**src/rtl/lsu_lbuff_ret_module.sv**
```systemverilog
// Load-buffer retirement tracker: mirrors the dispatch allocator's pointers, tracks done/commit
// per entry and retires completed loads strictly in order, up to four per cycle.
module lsu_lbuff_ret_module #(
    parameter int LDQ_DEPTH = 32,
    parameter int LDQ_ID_W  = 5
) (
    input  logic                clk,
    input  logic                rst_n,
    input  logic                i_csr_trap_flush,
    input  logic                i_exu_ls_flush,
    input  logic                i_exu_mis_flush,
    input  logic                i_rob_mis_ld_vld,
    input  logic [LDQ_ID_W-1:0] i_rob_mis_ld_id,
    input  logic [3:0]          i_dsp_wr_vld,
    input  logic [LDQ_ID_W-1:0] i_dsp_wr_id_0,
    input  logic [LDQ_ID_W-1:0] i_dsp_wr_id_1,
    input  logic [LDQ_ID_W-1:0] i_dsp_wr_id_2,
    input  logic [LDQ_ID_W-1:0] i_dsp_wr_id_3,
    input  logic [1:0]          i_lsu_done_vld,
    input  logic [LDQ_ID_W-1:0] i_lsu_done_id_0,
    input  logic [LDQ_ID_W-1:0] i_lsu_done_id_1,
    input  logic [3:0]          i_rob_cmt_vld,
    input  logic [LDQ_ID_W-1:0] i_rob_cmt_id_0,
    input  logic [LDQ_ID_W-1:0] i_rob_cmt_id_1,
    input  logic [LDQ_ID_W-1:0] i_rob_cmt_id_2,
    input  logic [LDQ_ID_W-1:0] i_rob_cmt_id_3,
    output logic [3:0]          o_ldq_ret_vld,
    output logic [LDQ_ID_W-1:0] o_ldq_head_id,
    output logic [LDQ_ID_W-1:0] o_ldq_tail_id,
    output logic [LDQ_ID_W:0]   o_ldq_cnt
);
    localparam int CNT_W = LDQ_ID_W + 1;

    logic [LDQ_DEPTH-1:0] vld_q, done_q, cmt_q;
    logic [LDQ_DEPTH-1:0] vld_nxt, done_nxt, cmt_nxt;
    logic [LDQ_DEPTH-1:0] entry_ok;
    logic [LDQ_ID_W-1:0]  head_q, tail_q, head_nxt, tail_nxt;
    logic [CNT_W-1:0]     cnt_q, cnt_nxt;
    logic [LDQ_ID_W-1:0]  wr_id [4];
    logic [LDQ_ID_W-1:0]  done_id [2];
    logic [LDQ_ID_W-1:0]  cmt_id [4];
    logic [3:0]           ret_vld;
    logic                 ret_chain;
    logic [2:0]           ret_num, wr_num;
    logic                 mis_fire;
    logic [LDQ_ID_W-1:0]  flush_span;

    function automatic logic [2:0] pop4(input logic [3:0] v);
        return 3'(v[0]) + 3'(v[1]) + 3'(v[2]) + 3'(v[3]);
    endfunction

    assign wr_id[0]   = i_dsp_wr_id_0;
    assign wr_id[1]   = i_dsp_wr_id_1;
    assign wr_id[2]   = i_dsp_wr_id_2;
    assign wr_id[3]   = i_dsp_wr_id_3;
    assign done_id[0] = i_lsu_done_id_0;
    assign done_id[1] = i_lsu_done_id_1;
    assign cmt_id[0]  = i_rob_cmt_id_0;
    assign cmt_id[1]  = i_rob_cmt_id_1;
    assign cmt_id[2]  = i_rob_cmt_id_2;
    assign cmt_id[3]  = i_rob_cmt_id_3;

    assign entry_ok   = vld_q & done_q & cmt_q;
    assign mis_fire   = (i_exu_ls_flush | i_exu_mis_flush) & i_rob_mis_ld_vld;
    assign flush_span = tail_q - i_rob_mis_ld_id;
    assign ret_num    = pop4(ret_vld);
    assign wr_num     = pop4(i_dsp_wr_vld);

    // In-order scan from head: a slot retires only if every older slot in the window retires too.
    always_comb begin
        ret_vld   = '0;
        ret_chain = 1'b1;
        for (int k = 0; k < 4; k++) begin
            ret_chain  = ret_chain & entry_ok[head_q + LDQ_ID_W'(k)];
            ret_vld[k] = ret_chain;
        end
    end

    always_comb begin
        vld_nxt  = vld_q;
        done_nxt = done_q;
        cmt_nxt  = cmt_q;
        for (int p = 0; p < 2; p++) begin
            if (i_lsu_done_vld[p] && vld_q[done_id[p]]) begin
                done_nxt[done_id[p]] = 1'b1;
            end
        end
        for (int k = 0; k < 4; k++) begin
            if (i_rob_cmt_vld[k] && vld_q[cmt_id[k]]) begin
                cmt_nxt[cmt_id[k]] = 1'b1;
            end
        end
        for (int k = 0; k < 4; k++) begin
            if (ret_vld[k]) begin
                vld_nxt[head_q + LDQ_ID_W'(k)]  = 1'b0;
                done_nxt[head_q + LDQ_ID_W'(k)] = 1'b0;
                cmt_nxt[head_q + LDQ_ID_W'(k)]  = 1'b0;
            end
        end
        if (!mis_fire) begin
            for (int k = 0; k < 4; k++) begin
                if (i_dsp_wr_vld[k]) begin
                    vld_nxt[wr_id[k]]  = 1'b1;
                    done_nxt[wr_id[k]] = 1'b0;
                    cmt_nxt[wr_id[k]]  = 1'b0;
                end
            end
        end else begin
            // Discard everything younger than the flush point, i.e. ids in [mis_ld_id, tail).
            for (int i = 0; i < LDQ_DEPTH; i++) begin
                if ((LDQ_ID_W'(i) - i_rob_mis_ld_id) < flush_span) begin
                    vld_nxt[i]  = 1'b0;
                    done_nxt[i] = 1'b0;
                    cmt_nxt[i]  = 1'b0;
                end
            end
        end
    end

    always_comb begin
        head_nxt = head_q + LDQ_ID_W'(ret_num);
        tail_nxt = tail_q + LDQ_ID_W'(wr_num);
        cnt_nxt  = cnt_q + CNT_W'(wr_num) - CNT_W'(ret_num);
        if (mis_fire) begin
            tail_nxt = i_rob_mis_ld_id;
            // An empty flush range must not collapse a full queue (head==tail) to zero.
            if (i_rob_mis_ld_id == tail_q) begin
                cnt_nxt = cnt_q - CNT_W'(ret_num);
            end else begin
                cnt_nxt = CNT_W'(i_rob_mis_ld_id - head_nxt);
            end
        end
    end

    always_ff @(posedge clk) begin
        if (!rst_n || i_csr_trap_flush) begin
            vld_q  <= '0;
            done_q <= '0;
            cmt_q  <= '0;
            head_q <= '0;
            tail_q <= '0;
            cnt_q  <= '0;
        end else begin
            vld_q  <= vld_nxt;
            done_q <= done_nxt;
            cmt_q  <= cmt_nxt;
            head_q <= head_nxt;
            tail_q <= tail_nxt;
            cnt_q  <= cnt_nxt;
        end
    end

    assign o_ldq_ret_vld = ret_vld;
    assign o_ldq_head_id = head_q;
    assign o_ldq_tail_id = tail_q;
    assign o_ldq_cnt     = cnt_q;

endmodule

```
**config.mk**
```make
export PLATFORM = asap7
export DESIGN_NAME = lsu_lbuff_ret_module
export DESIGN_NICKNAME = d
export VERILOG_FILES = /design/src/rtl/lsu_lbuff_ret_module.sv
export SDC_FILE = /design/constraint.sdc
export NUM_CORES = 1
export LEC_CHECK = 0
export BUFFER_PORTS_ARGS = -buffer_cell BUFx2_ASAP7_75t_R
export CAP_MARGIN = 20
export CORE_AREA = 0.5 0.5 20.1 20.3
export CORNER = BC
export CTS_CLUSTER_SIZE = 12
export DETAILED_ROUTE_END_ITERATION = 10
export DIE_AREA = 0 0 20.6 20.8
export PLACE_DENSITY = 0.75
export SETUP_SLACK_MARGIN = 20.0
export SLEW_MARGIN = 5
export SYNTH_ARGS = -nofsm -noshare
export SYNTH_HDL_FRONTEND = slang
export SYNTH_SLANG_ARGS = --single-unit
```
**constraint.sdc**
```tcl
# times in ps, capacitances in fF
create_clock -name clk -period 733 [get_ports clk]
set_clock_uncertainty 5 [all_clocks]
set_input_delay 146.6 -clock clk [delete_from_list [all_inputs] [get_ports clk]]
set_output_delay 146.6 -clock clk [all_outputs]
set_load 1 [all_outputs]
```
==> reports/results.txt, run 1 <==
Yosys top cell by area: DFFHQNx1
Tmin final: 645 ps
Starting density of the core: 55.9%
Root Driver: BUFx4
Internal Pwr Total: 397 µW
Clock group share of total power: 23.8%
Total GRT Usage: 19.5%
Routability Congestion: 0.718
H-tree levels: 3
M4 wire length: 1340 µm
Width of the die: 20.6 µm
Mapped cell area: 215 µm²
Share of layout cells above drive strength 1: 32.1%
Psw: 257 µW
Final WL: 7230 µm
Seq/Total Area, Yosys: 15.2%
CP max stage delay: 85 ps
TritonCTS clock tree: built
CP max FO: 28
Antenna diode instance count: 0
Overflow after GRT: 0
Min-delay src: done_q[8]
Row count: 73
Setup TNS: 0 ps
Slew headroom: 37.3%
Worst setup path startpoint: o_ldq_head_id[1]
Arr. time, crit path: 689 ps
Count of cell types in the netlist: 48
Crit Path Class: reg -> reg
Post-CTS Resized: 0
M2 wire length: 2080 µm
Maximum VDD drop: 1.26 mV
Final Power: 655 µW
Pwr Density: 2980 nW/µm²
Pre-Repair DR Iteration Count: 5
Hold Crit Depth: 3
Clock buffer depth: 2
M3 wire length: 3440 µm
Hold Path Class: reg -> reg
Synth warn: 1
Setup Buffers After CTS: 0
Synth-to-layout area growth: 1.90%
CTS buffer count: 9
Largest net degree at the start of global routing: 65
Worst Reg2Reg Path Length in Cells: 18
Vias in the first global route: 17300
Synth Instances: 1938
Post-synth top flop: DFFHQNx1
Slew @ Worst Pin: 201 ps
Critical-path top delay cell: DFFHQNx1
Worst-path clk slew: 33 ps
Iteration-0 DRC Markers: 790
Die height: 20.8 µm
CTS Sinks: 112
Critical Path Most Common Cell: FAx1
Synth top area share: 15.2%
Async SR Flop Fraction: 0%
Crit-path cells: INVx2 -> AND2x2 -> AO22x1 -> OA21x2 -> OR4x2 -> AND3x1 -> NAND2x2 -> NAND2x1 -> FAx1 -> INVx1 -> FAx1 -> FAx1 -> FAx1 -> XOR2x2 -> XNOR2x2 -> OA21x2 -> OA21x2 -> NOR2x1
Post-DP HPWL: 5570 µm
Max Fclk: 1.55 GHz
Vias: 20800
Reg2Reg Launch Point: o_ldq_head_id[1]
# fillers: 2116
# setup viols final: 0
Die area: 428 µm²
#FFs+latches synth: 112
Global-route wire length before repair: 10200 µm
Worst Path Required: 776 ps
Clock Latency Late Sink: 59 ps
Sw Share: 39.3%
Routed Antenna Nets: 0
# DRC: 0
Worst Setup Start Kind: flop
Final worst path period share: 88.0%
Io pins: 91
Leakage power total: 151 nW
Number of max-cap violations: 0
Mean Syn Cell Area: 0.111 µm²
Part of the power in combinational logic: 39.0%
Crit. End Element: flop
Routed WL per cell: 3.49 µm
Post-CTS Hold Fix Bufs: 0
Reg power frac: 37.2%
DR vias/cell: 10.0
Core area: 385 µm²
Unrepaired setup endpoints after global routing: no
Final count of pins violating max slew: 0
Nets: 2003
Syn_nets: 2024
Buffers on Ports: 90
Final Hold Violating Endpoints: 0
Run status: finished, final reports clean
Synth area leaders: DFFHQNx1, OA211x2, AND3x1, NAND2x1, AO221x1
-- stage by stage --
| step | std cells | cell area (µm²) | util (%) | hold WS [ps] | setup WS (ps) |
|---|---|---|---|---|---|
| final | 2068 | 219 | 57.0 | 44.5 | 87.9 |
| after global routing | 2068 | 219 | 57.0 | 45.2 | 75.5 |
| after CTS | 2068 | 219 | 57.0 | 42.7 | 105 |
| after detailed placement | 2052 | 217 | 56.3 | 41.2 | 107 |
| after global placement | 2052 | 217 | 56.3 | 40.9 | 118 |
| after floorplan | 1938 | 215 | - | 39.2 | 192 |
-- metal layers --
metal	track usage [%]	share of wire, %	vias up
M5	6.01	4.8	22
M6	0.666	0.29	0
M1	-	-	7189
M2	40.9	29	10800
M4	8.34	19	341
M7	0	0	-
M3	39.5	48	2464
-- critical path: cells and delay by family, from the launching register on --
kind,cells,cell delay [ps]
flops,1,85
xor+xnor,2,57
fa+ha+maj,4,157
simple gates,6,173
buf+inv,2,64
compound gates,4,78
-- state kept, by name, summed over array words and instances, names as in the netlist --
signal,flops
cmt_q,32
done_q,32
o_ldq_cnt,6
o_ldq_head_id,5
o_ldq_tail_id,5
vld_q,32
-- placed cells by master (no fill, tap or decap), types with 36 or more instances in the layout --
master,count
INVx1,207
AO32x1,36
NOR2x1,61
AND2x2,113
XNOR2x2,39
OR3x1,72
NAND2x1,163
DFFHQNx1,112
AND3x1,166
AO22x1,69
BUFx2,90
MAJx2,37
OA21x2,95
OAI21x1,38
AO21x1,73
AND4x1,44
OR4x1,62
AO221x1,87
OA211x2,140
-- cell type report --
cell class	instances	area (µm²)	share of cell area, %
repair buffers	100	7.49	3.41
clock buffers	9	0.919	0.418
clock inverters	7	1.50	0.684
well taps	146	4.26	1.94
inverters	210	9.24	4.21
multi-input cells	1484	163	74.5
flip-flops and latches	112	32.7	14.9
-- worst paths after layout --
kind / endpoint / slack, ps
max reg2reg: o_ldq_cnt[4] / 88
min: done_q[8] / 44
min reg2reg: done_q[8] / 44
max: o_ldq_cnt[4] / 88
-- Yosys cell counts (all sizes together) (11+ instances only) --
cell,number
AO221,87
AO32,36
AOI211,13
FA,15
DFFHQN,112
BUF,132
INV,210
OA21,95
XNOR2,39
OAI21,38
MAJ,37
XOR2,11
AND2,116
AND5,19
AO22,69
OR2,28
AO21,73
AOI221,17
NOR2,61
AOI22,21
NAND2,164
OR4,63
AOI21,18
AND3,167
AND4,46
OR3,72
OA211,140
-- cells by family (layout without fill, tap and decap cells) --
logic type / Yosys count / count (layout) / synth area share [%]
and+or+nand+nor: 749 / 749 / 32.2
adders and majority gates: 52 / 52 / 3.68
DFF: 112 / 112 / 15.2
xor gates and xnor gates: 50 / 50 / 3.72
AOI/OAI and AO/OA: 633 / 633 / 36.3
buffers and inverters: 342 / 326 / 8.98
-- power groups by stage --
stage | clock, mW | combinational (mW) | sequential [mW]
after floorplan | 0 | 0.217 | 0.246
after global placement | 0 | 0.248 | 0.252
after CTS | 0.153 | 0.251 | 0.243
final | 0.156 | 0.255 | 0.244
after detailed placement | 0 | 0.251 | 0.252
after global routing | 0.159 | 0.262 | 0.244
Power figures use the tool's default switching activity.
==> run 2, diff against run 1 <==
Settings changed: RECOVER_POWER set to 25.
==> run 2 against run 1 <==
  * Final cell count unchanged
  * Non-clock buffer count unchanged
  * Power about the same
  * Combinational power about the same
  * Wire length about the same
  * Hold slack improved by 0.17 ps
  * Count of clock-buffer cells in the layout unchanged
  * Sequential power about the same
  * Via count increased by 0.12%
  * Cell area decreased by 0.18%
==> reports/results.txt, run 2 (synthesized netlist as in run 1, its figures left out) <==
Io pins: 91 (unchanged)
Most frequent cells in the layout: INVx1, AND3x1, NAND2x1, OA211x2, AND2x2 (unchanged)
Worst Reg2Reg Path Length in Cells: 18 (unchanged)
Final count of pins violating max slew: 0 (unchanged)
Leading cell type in the layout, fill and taps excluded: INVx1 (unchanged)
Share of layout cells above drive strength 1: 31.9% (was 32.1%)
Critical-path top delay cell: DFFHQNx1 (unchanged)
CTS buffer count: 9 (unchanged)
Largest net degree at the start of global routing: 65 (unchanged)
Number of max-cap violations: 0 (unchanged)
Run status: finished, final reports clean (unchanged)
Tmin final: 678 ps (was 645 ps)
Final WL: 7230 µm (about the same)
H-tree levels: 3 (unchanged)
Global-route wire length before repair: 10200 µm (unchanged)
Pwr Density: 2990 nW/µm² (was 2980 nW/µm²)
Final Cell Area: 219 µm² (about the same)
CTS Sinks: 112 (unchanged)
Final Power: 655 µW (about the same)
Maximum VDD drop: 1.26 mV (about the same)
Pre-Repair DR Iteration Count: 4 (was 5)
Final worst slack: 55.1 ps (was 87.9 ps)
Critical Path Most Common Cell: FAx1 (unchanged)
Synth-to-layout area growth: 1.71% (was 1.90%)
Post-Layout Cell Count: 2068 (unchanged)
Biggest regs: cmt_q: 32 flops, done_q: 32 flops, vld_q: 32 flops (unchanged)
# fillers: 2121 (was 2116)
Post-CTS Resized: 0 (unchanged)
Clock Latency Late Sink: 59 ps (about the same)
Crit path max-delay family: simple AND/OR/NAND/NOR gates (unchanged)
Total GRT Usage: 19.5% (unchanged)
Placed cell count: 2052 (unchanged)
Hold Path Class: reg -> reg (unchanged)
Core area: 385 µm² (unchanged)
Row count: 73 (unchanged)
Setup Buffers After CTS: 0 (unchanged)
Clock buffer depth: 2 (unchanged)
Crit Path Class: reg -> reg (unchanged)
Routability Congestion: 0.718 (unchanged)
Routed WL per cell: 3.50 µm (was 3.49 µm)
Overflow after GRT: 0 (unchanged)
Starting density of the core: 55.9% (unchanged)
Vias in the first global route: 17300 (unchanged)
Final worst path period share: 92.5% (was 88.0%)
Nets: 2003 (unchanged)
Crit. End Element: flop (unchanged)
Leakage power total: 151 nW (about the same)
Width of the die: 20.6 µm (unchanged)
CP max stage delay: 84 ps (was 85 ps)
Worst slack, placed: 107 ps (unchanged)
Max Fclk: 1.48 GHz (was 1.55 GHz)
Setup TNS: 0 ps (unchanged)
Buf+Inv Stages, Crit Path: 2 (unchanged)
Arr. time, crit path: 720 ps (was 689 ps)
Worst Setup Start Kind: flop (unchanged)
Levels on crit path: 18 (unchanged)
Die height: 20.8 µm (unchanged)
Buffers on Ports: 90 (unchanged)
Hold Crit Depth: 3 (unchanged)
Post-DP HPWL: 5570 µm (unchanged)
Routed Antenna Nets: 0 (unchanged)
# setup viols final: 0 (unchanged)
Root Driver: BUFx4 (unchanged)
CP max FO: 28 (unchanged)
Crit-path cells: INVx1 -> AND2x2 -> AO22x1 -> OA21x2 -> OR4x2 -> AND3x1 -> NAND2x2 -> NAND2x1 -> FAx1 -> INVx1 -> FAx1 -> FAx1 -> FAx1 -> XOR2x2 -> XNOR2x2 -> OA21x2 -> OA21x2 -> NOR2x1 (was INVx2 -> AND2x2 -> AO22x1 -> OA21x2 -> OR4x2 -> AND3x1 -> NAND2x2 -> NAND2x1 -> FAx1 -> INVx1 -> FAx1 -> FAx1 -> FAx1 -> XOR2x2 -> XNOR2x2 -> OA21x2 -> OA21x2 -> NOR2x1)
Worst Path Required: 775 ps (was 776 ps)
Vias: 20800 (about the same)
Post-DP Area: 217 µm² (unchanged)
Post-Route Utilization: 56.9% (was 57.0%)
Antenna diode instance count: 0 (unchanged)
DR vias/cell: 10.1 (was 10.0)
# DRC: 0 (unchanged)
Worst-path clk slew: 32 ps (was 33 ps)
Final Hold Violating Endpoints: 0 (unchanged)
Slew @ Worst Pin: 200 ps (was 201 ps)
Min Hold Slack: 44.6 ps (was 44.5 ps)
Unrepaired setup endpoints after global routing: no (unchanged)
Die area: 428 µm² (unchanged)
TritonCTS clock tree: built (unchanged)
Slew headroom: 37.6% (was 37.3%)
Post-CTS Hold Fix Bufs: 0 (unchanged)
Iteration-0 DRC Markers: 793 (was 790)
==> run 2: changes by cell type in the layout (fill, tap and decap cells not counted) <==
cell,delta
INVx1,+2
BUFx2,+1
AND5x2,-2
INVx2,-2
AND5x1,+2
BUFx3,-1
==> run 2: path summary, 6_finish.rpt <==
kind	start	end	slack, ps
setup / recovery	o_ldq_head_id[1]	o_ldq_cnt[4]	55
hold / removal	done_q[8]	done_q[8]	45
setup reg to reg	o_ldq_head_id[1]	o_ldq_cnt[4]	55
hold reg to reg	done_q[8]	done_q[8]	45
==> run 2: per-layer routing <==
metal / GRT usage, % / routed length [µm] / share of wire, % / up-vias
M1: - / - / - / 7189
M3: 39.5 / 3420 / 47 / 2545
M7: 0 / 0 / 0 / -
M5: 6.01 / 342 / 4.7 / 15
M2: 40.9 / 2090 / 29 / 10700
M4: 8.34 / 1350 / 19 / 341
M6: 0.666 / 25 / 0.35 / 0
==> run 2: report_power, final <==
group          total, mW  internal (mW)  switching (mW)
logic              0.255          0.118           0.138
registers          0.244          0.234         0.00927
clock network      0.156         0.0456           0.111
==> run 2: worst reg2reg max path, stage by stage, from the launching register on <==
cell      delay, ps
DFFHQNx1         84
INVx1            83
AND2x2           55
AO22x1           26
OA21x2           18
OR4x2            48
AND3x1           36
NAND2x2          26
NAND2x1          19
FAx1             21
INVx1            12
FAx1             65
FAx1             40
FAx1             32
XOR2x2           33
XNOR2x2          25
OA21x2           16
OA21x2           17
NOR2x1            8
==> run 2: layout make-up <==
cell class	instances	area, µm²	area share (%)
multi-input combinational	1484	163	74.4
sequential	112	32.7	14.9
inverter	210	9.21	4.21
timing repair buffer	100	7.48	3.41
tap	146	4.26	1.94
clock inverter	7	1.50	0.685
clock buffer	9	0.919	0.419
==> run 3, diff against run 2 <==
Settings changed: CORE_AREA 0.5 0.5 20.1 20.3 to 1 1 20.6 20.8, CTS_BUF_LIST set to BUFx8_ASAP7_75t_R, DIE_AREA 0 0 20.6 20.8 to 0 0 21.6 21.8.
==> run 3 against run 2 <==
  * Critical path depth increased by 1
  * Largest power group unchanged
  * Count of clock-buffer cells in the layout unchanged
  * Largest cell class unchanged
  * Wire length increased by 1.5%
  * Die area increased by 9.9%
  * Hold slack got worse by 0.38 ps
  * Cell area increased by 0.22%
  * Sequential share of layout area about the same
  * Clock power increased by 8%
==> reports/results.txt, run 3 (synthesized netlist as in run 1, its figures left out) <==
Vias in the first global route: 17200 (was 17300)
Run status: finished, final reports clean (unchanged)
# setup viols final: 0 (unchanged)
Post-CTS Hold Fix Bufs: 0 (unchanged)
Hold Path Class: reg -> reg (unchanged)
Leading cell type in the layout, fill and taps excluded: INVx1 (unchanged)
Clock group share of total power: 25.3% (was 23.9%)
# DRC: 0 (unchanged)
Clock Latency Late Sink: 49 ps (was 59 ps)
Width of the die: 21.6 µm (was 20.6 µm)
Part of the power in combinational logic: 38.2% (was 39.0%)
Tmin final: 666 ps (was 678 ps)
Pwr Density: 3040 nW/µm² (was 2990 nW/µm²)
Crit. End Element: flop (unchanged)
Final WL: 7340 µm (was 7230 µm)
Pre-Repair DR Iteration Count: 5 (was 4)
Starting density of the core: 55.9% (unchanged)
Nets: 2003 (unchanged)
Setup Buffers After CTS: 0 (unchanged)
Psw: 250 µW (was 258 µW)
CTS Sinks: 112 (unchanged)
Max Fclk: 1.50 GHz (was 1.48 GHz)
Worst slack, placed: 121 ps (was 107 ps)
Root Driver: BUFx8 (was BUFx4)
Io pins: 91 (unchanged)
CP max FO: 34 (was 28)
Most frequent cells in the layout: INVx1, AND3x1, NAND2x1, OA211x2, AND2x2 (unchanged)
Slew @ Worst Pin: 226 ps (was 200 ps)
TritonCTS clock tree: built (unchanged)
Clock buffer depth: 2 (unchanged)
# fillers: 2096 (was 2121)
Post-CTS Resized: 0 (unchanged)
Iteration-0 DRC Markers: 953 (was 793)
Slew headroom: 29.3% (was 37.6%)
Worst-path clk slew: 20 ps (was 32 ps)
Total GRT Usage: 18.0% (was 19.5%)
Setup TNS: 0 ps (unchanged)
Die area: 471 µm² (was 428 µm²)
Final count of pins violating max slew: 0 (unchanged)
Biggest regs: cmt_q: 32 flops, done_q: 32 flops, vld_q: 32 flops (unchanged)
Sw Share: 37.4% (was 39.3%)
Min Hold Slack: 44.2 ps (was 44.6 ps)
DR vias/cell: 10.0 (was 10.1)
Leakage power total: 151 nW (about the same)
Reg power frac: 36.5% (was 37.2%)
Crit Path Class: reg -> reg (unchanged)
Routed WL per cell: 3.55 µm (was 3.50 µm)
Worst Path Required: 768 ps (was 775 ps)
Synth-to-layout area growth: 1.94% (was 1.71%)
CTS buffer count: 9 (unchanged)
Arr. time, crit path: 702 ps (was 720 ps)
Overflow after GRT: 0 (unchanged)
Number of max-cap violations: 0 (unchanged)
Global-route wire length before repair: 10300 µm (was 10200 µm)
Unrepaired setup endpoints after global routing: no (unchanged)
Vias: 20700 (was 20800)
Final worst path period share: 90.9% (was 92.5%)
Routed Antenna Nets: 0 (unchanged)
Final Hold Violating Endpoints: 0 (unchanged)
Share of layout cells above drive strength 1: 31.7% (was 31.9%)
Routability Congestion: 0.730 (was 0.718)
Core area: 385 µm² (unchanged)
Maximum VDD drop: 1.40 mV (was 1.26 mV)
Final worst slack: 66.5 ps (was 55.1 ps)
Row count: 73 (unchanged)
H-tree levels: 3 (unchanged)
Post-DP HPWL: 5650 µm (was 5570 µm)
Die height: 21.8 µm (was 20.8 µm)
Internal Pwr Total: 418 µW (was 397 µW)
Largest net degree at the start of global routing: 65 (unchanged)
Antenna diode instance count: 0 (unchanged)
Worst Setup Start Kind: flop (unchanged)
Buffers on Ports: 90 (unchanged)
-- run 3: cell count changes in the layout (fill, tap and decap cells not counted), sizes merged --
cell	delta
CKINVDC	+1
INV	-1
-- run 3: path summary, 6_finish.rpt --
path              cells after the start            to        startpoint  slack (ps)
setup / recovery                     19  o_ldq_cnt[4]  o_ldq_head_id[0]          67
hold / removal                        3     done_q[8]         done_q[8]          44
setup reg to reg                     19  o_ldq_cnt[4]  o_ldq_head_id[0]          67
hold reg to reg                       3     done_q[8]         done_q[8]          44
-- run 3: worst max-delay path, stage by stage (launching register included) --
cell      delay (ps)
DFFHQNx1          40
INVx1             93
BUFx3             43
OAI21x1           10
AO22x1            24
OA21x2            18
OR4x1             61
AND3x1            37
NAND2x2           25
NAND2x1           17
FAx1              21
INVx1             13
FAx1              64
FAx1              37
FAx1              30
XOR2x2            33
XNOR2x2           24
OA21x2            16
OA21x2            17
NOR2x1             8
-- run 3: layout make-up --
cell class | instances | area, µm² | area share (%)
flip-flops and latches | 112 | 32.7 | 14.9
clock buffers | 9 | 1.57 | 0.717
inverters | 210 | 9.21 | 4.20
multi-input cells | 1484 | 163 | 74.2
well taps | 146 | 4.26 | 1.94
repair buffers | 100 | 7.42 | 3.38
clock inverters | 7 | 1.47 | 0.671
-- run 3: power groups by stage --
stage          Clock, mW  Combinational, mW  Sequential, mW
2_1_floorplan          0              0.217           0.246
3_3_place_gp           0              0.248           0.252
3_5_place_dp           0              0.250           0.252
4_1_cts            0.166              0.251           0.244
5_1_grt            0.173              0.262           0.244
6_report           0.169              0.255           0.244
-- run 3: layer usage --
layer  global-route usage, %  up-vias  part of all wire, %  wire, µm
M1                         -     7190                    -         -
M2                      37.6    10600                   29      2100
M3                      36.3     2494                   48      3490
M4                      8.47      370                   18      1340
M5                      5.07       32                  4.9       361
M6                     0.175        6                 0.30        22
M7                     0.332        -                 0.20        15
-- run 3: stage by stage --
step	util [%]	cells	area [µm²]	total power [mW]
2_1_floorplan	-	1938	215	0.464
3_3_place_gp	56.3	2052	217	0.500
3_5_place_dp	56.3	2052	217	0.503
4_1_cts	57.1	2068	220	0.661
5_1_grt	57.0	2068	220	0.679
6_report	57.0	2068	220	0.668
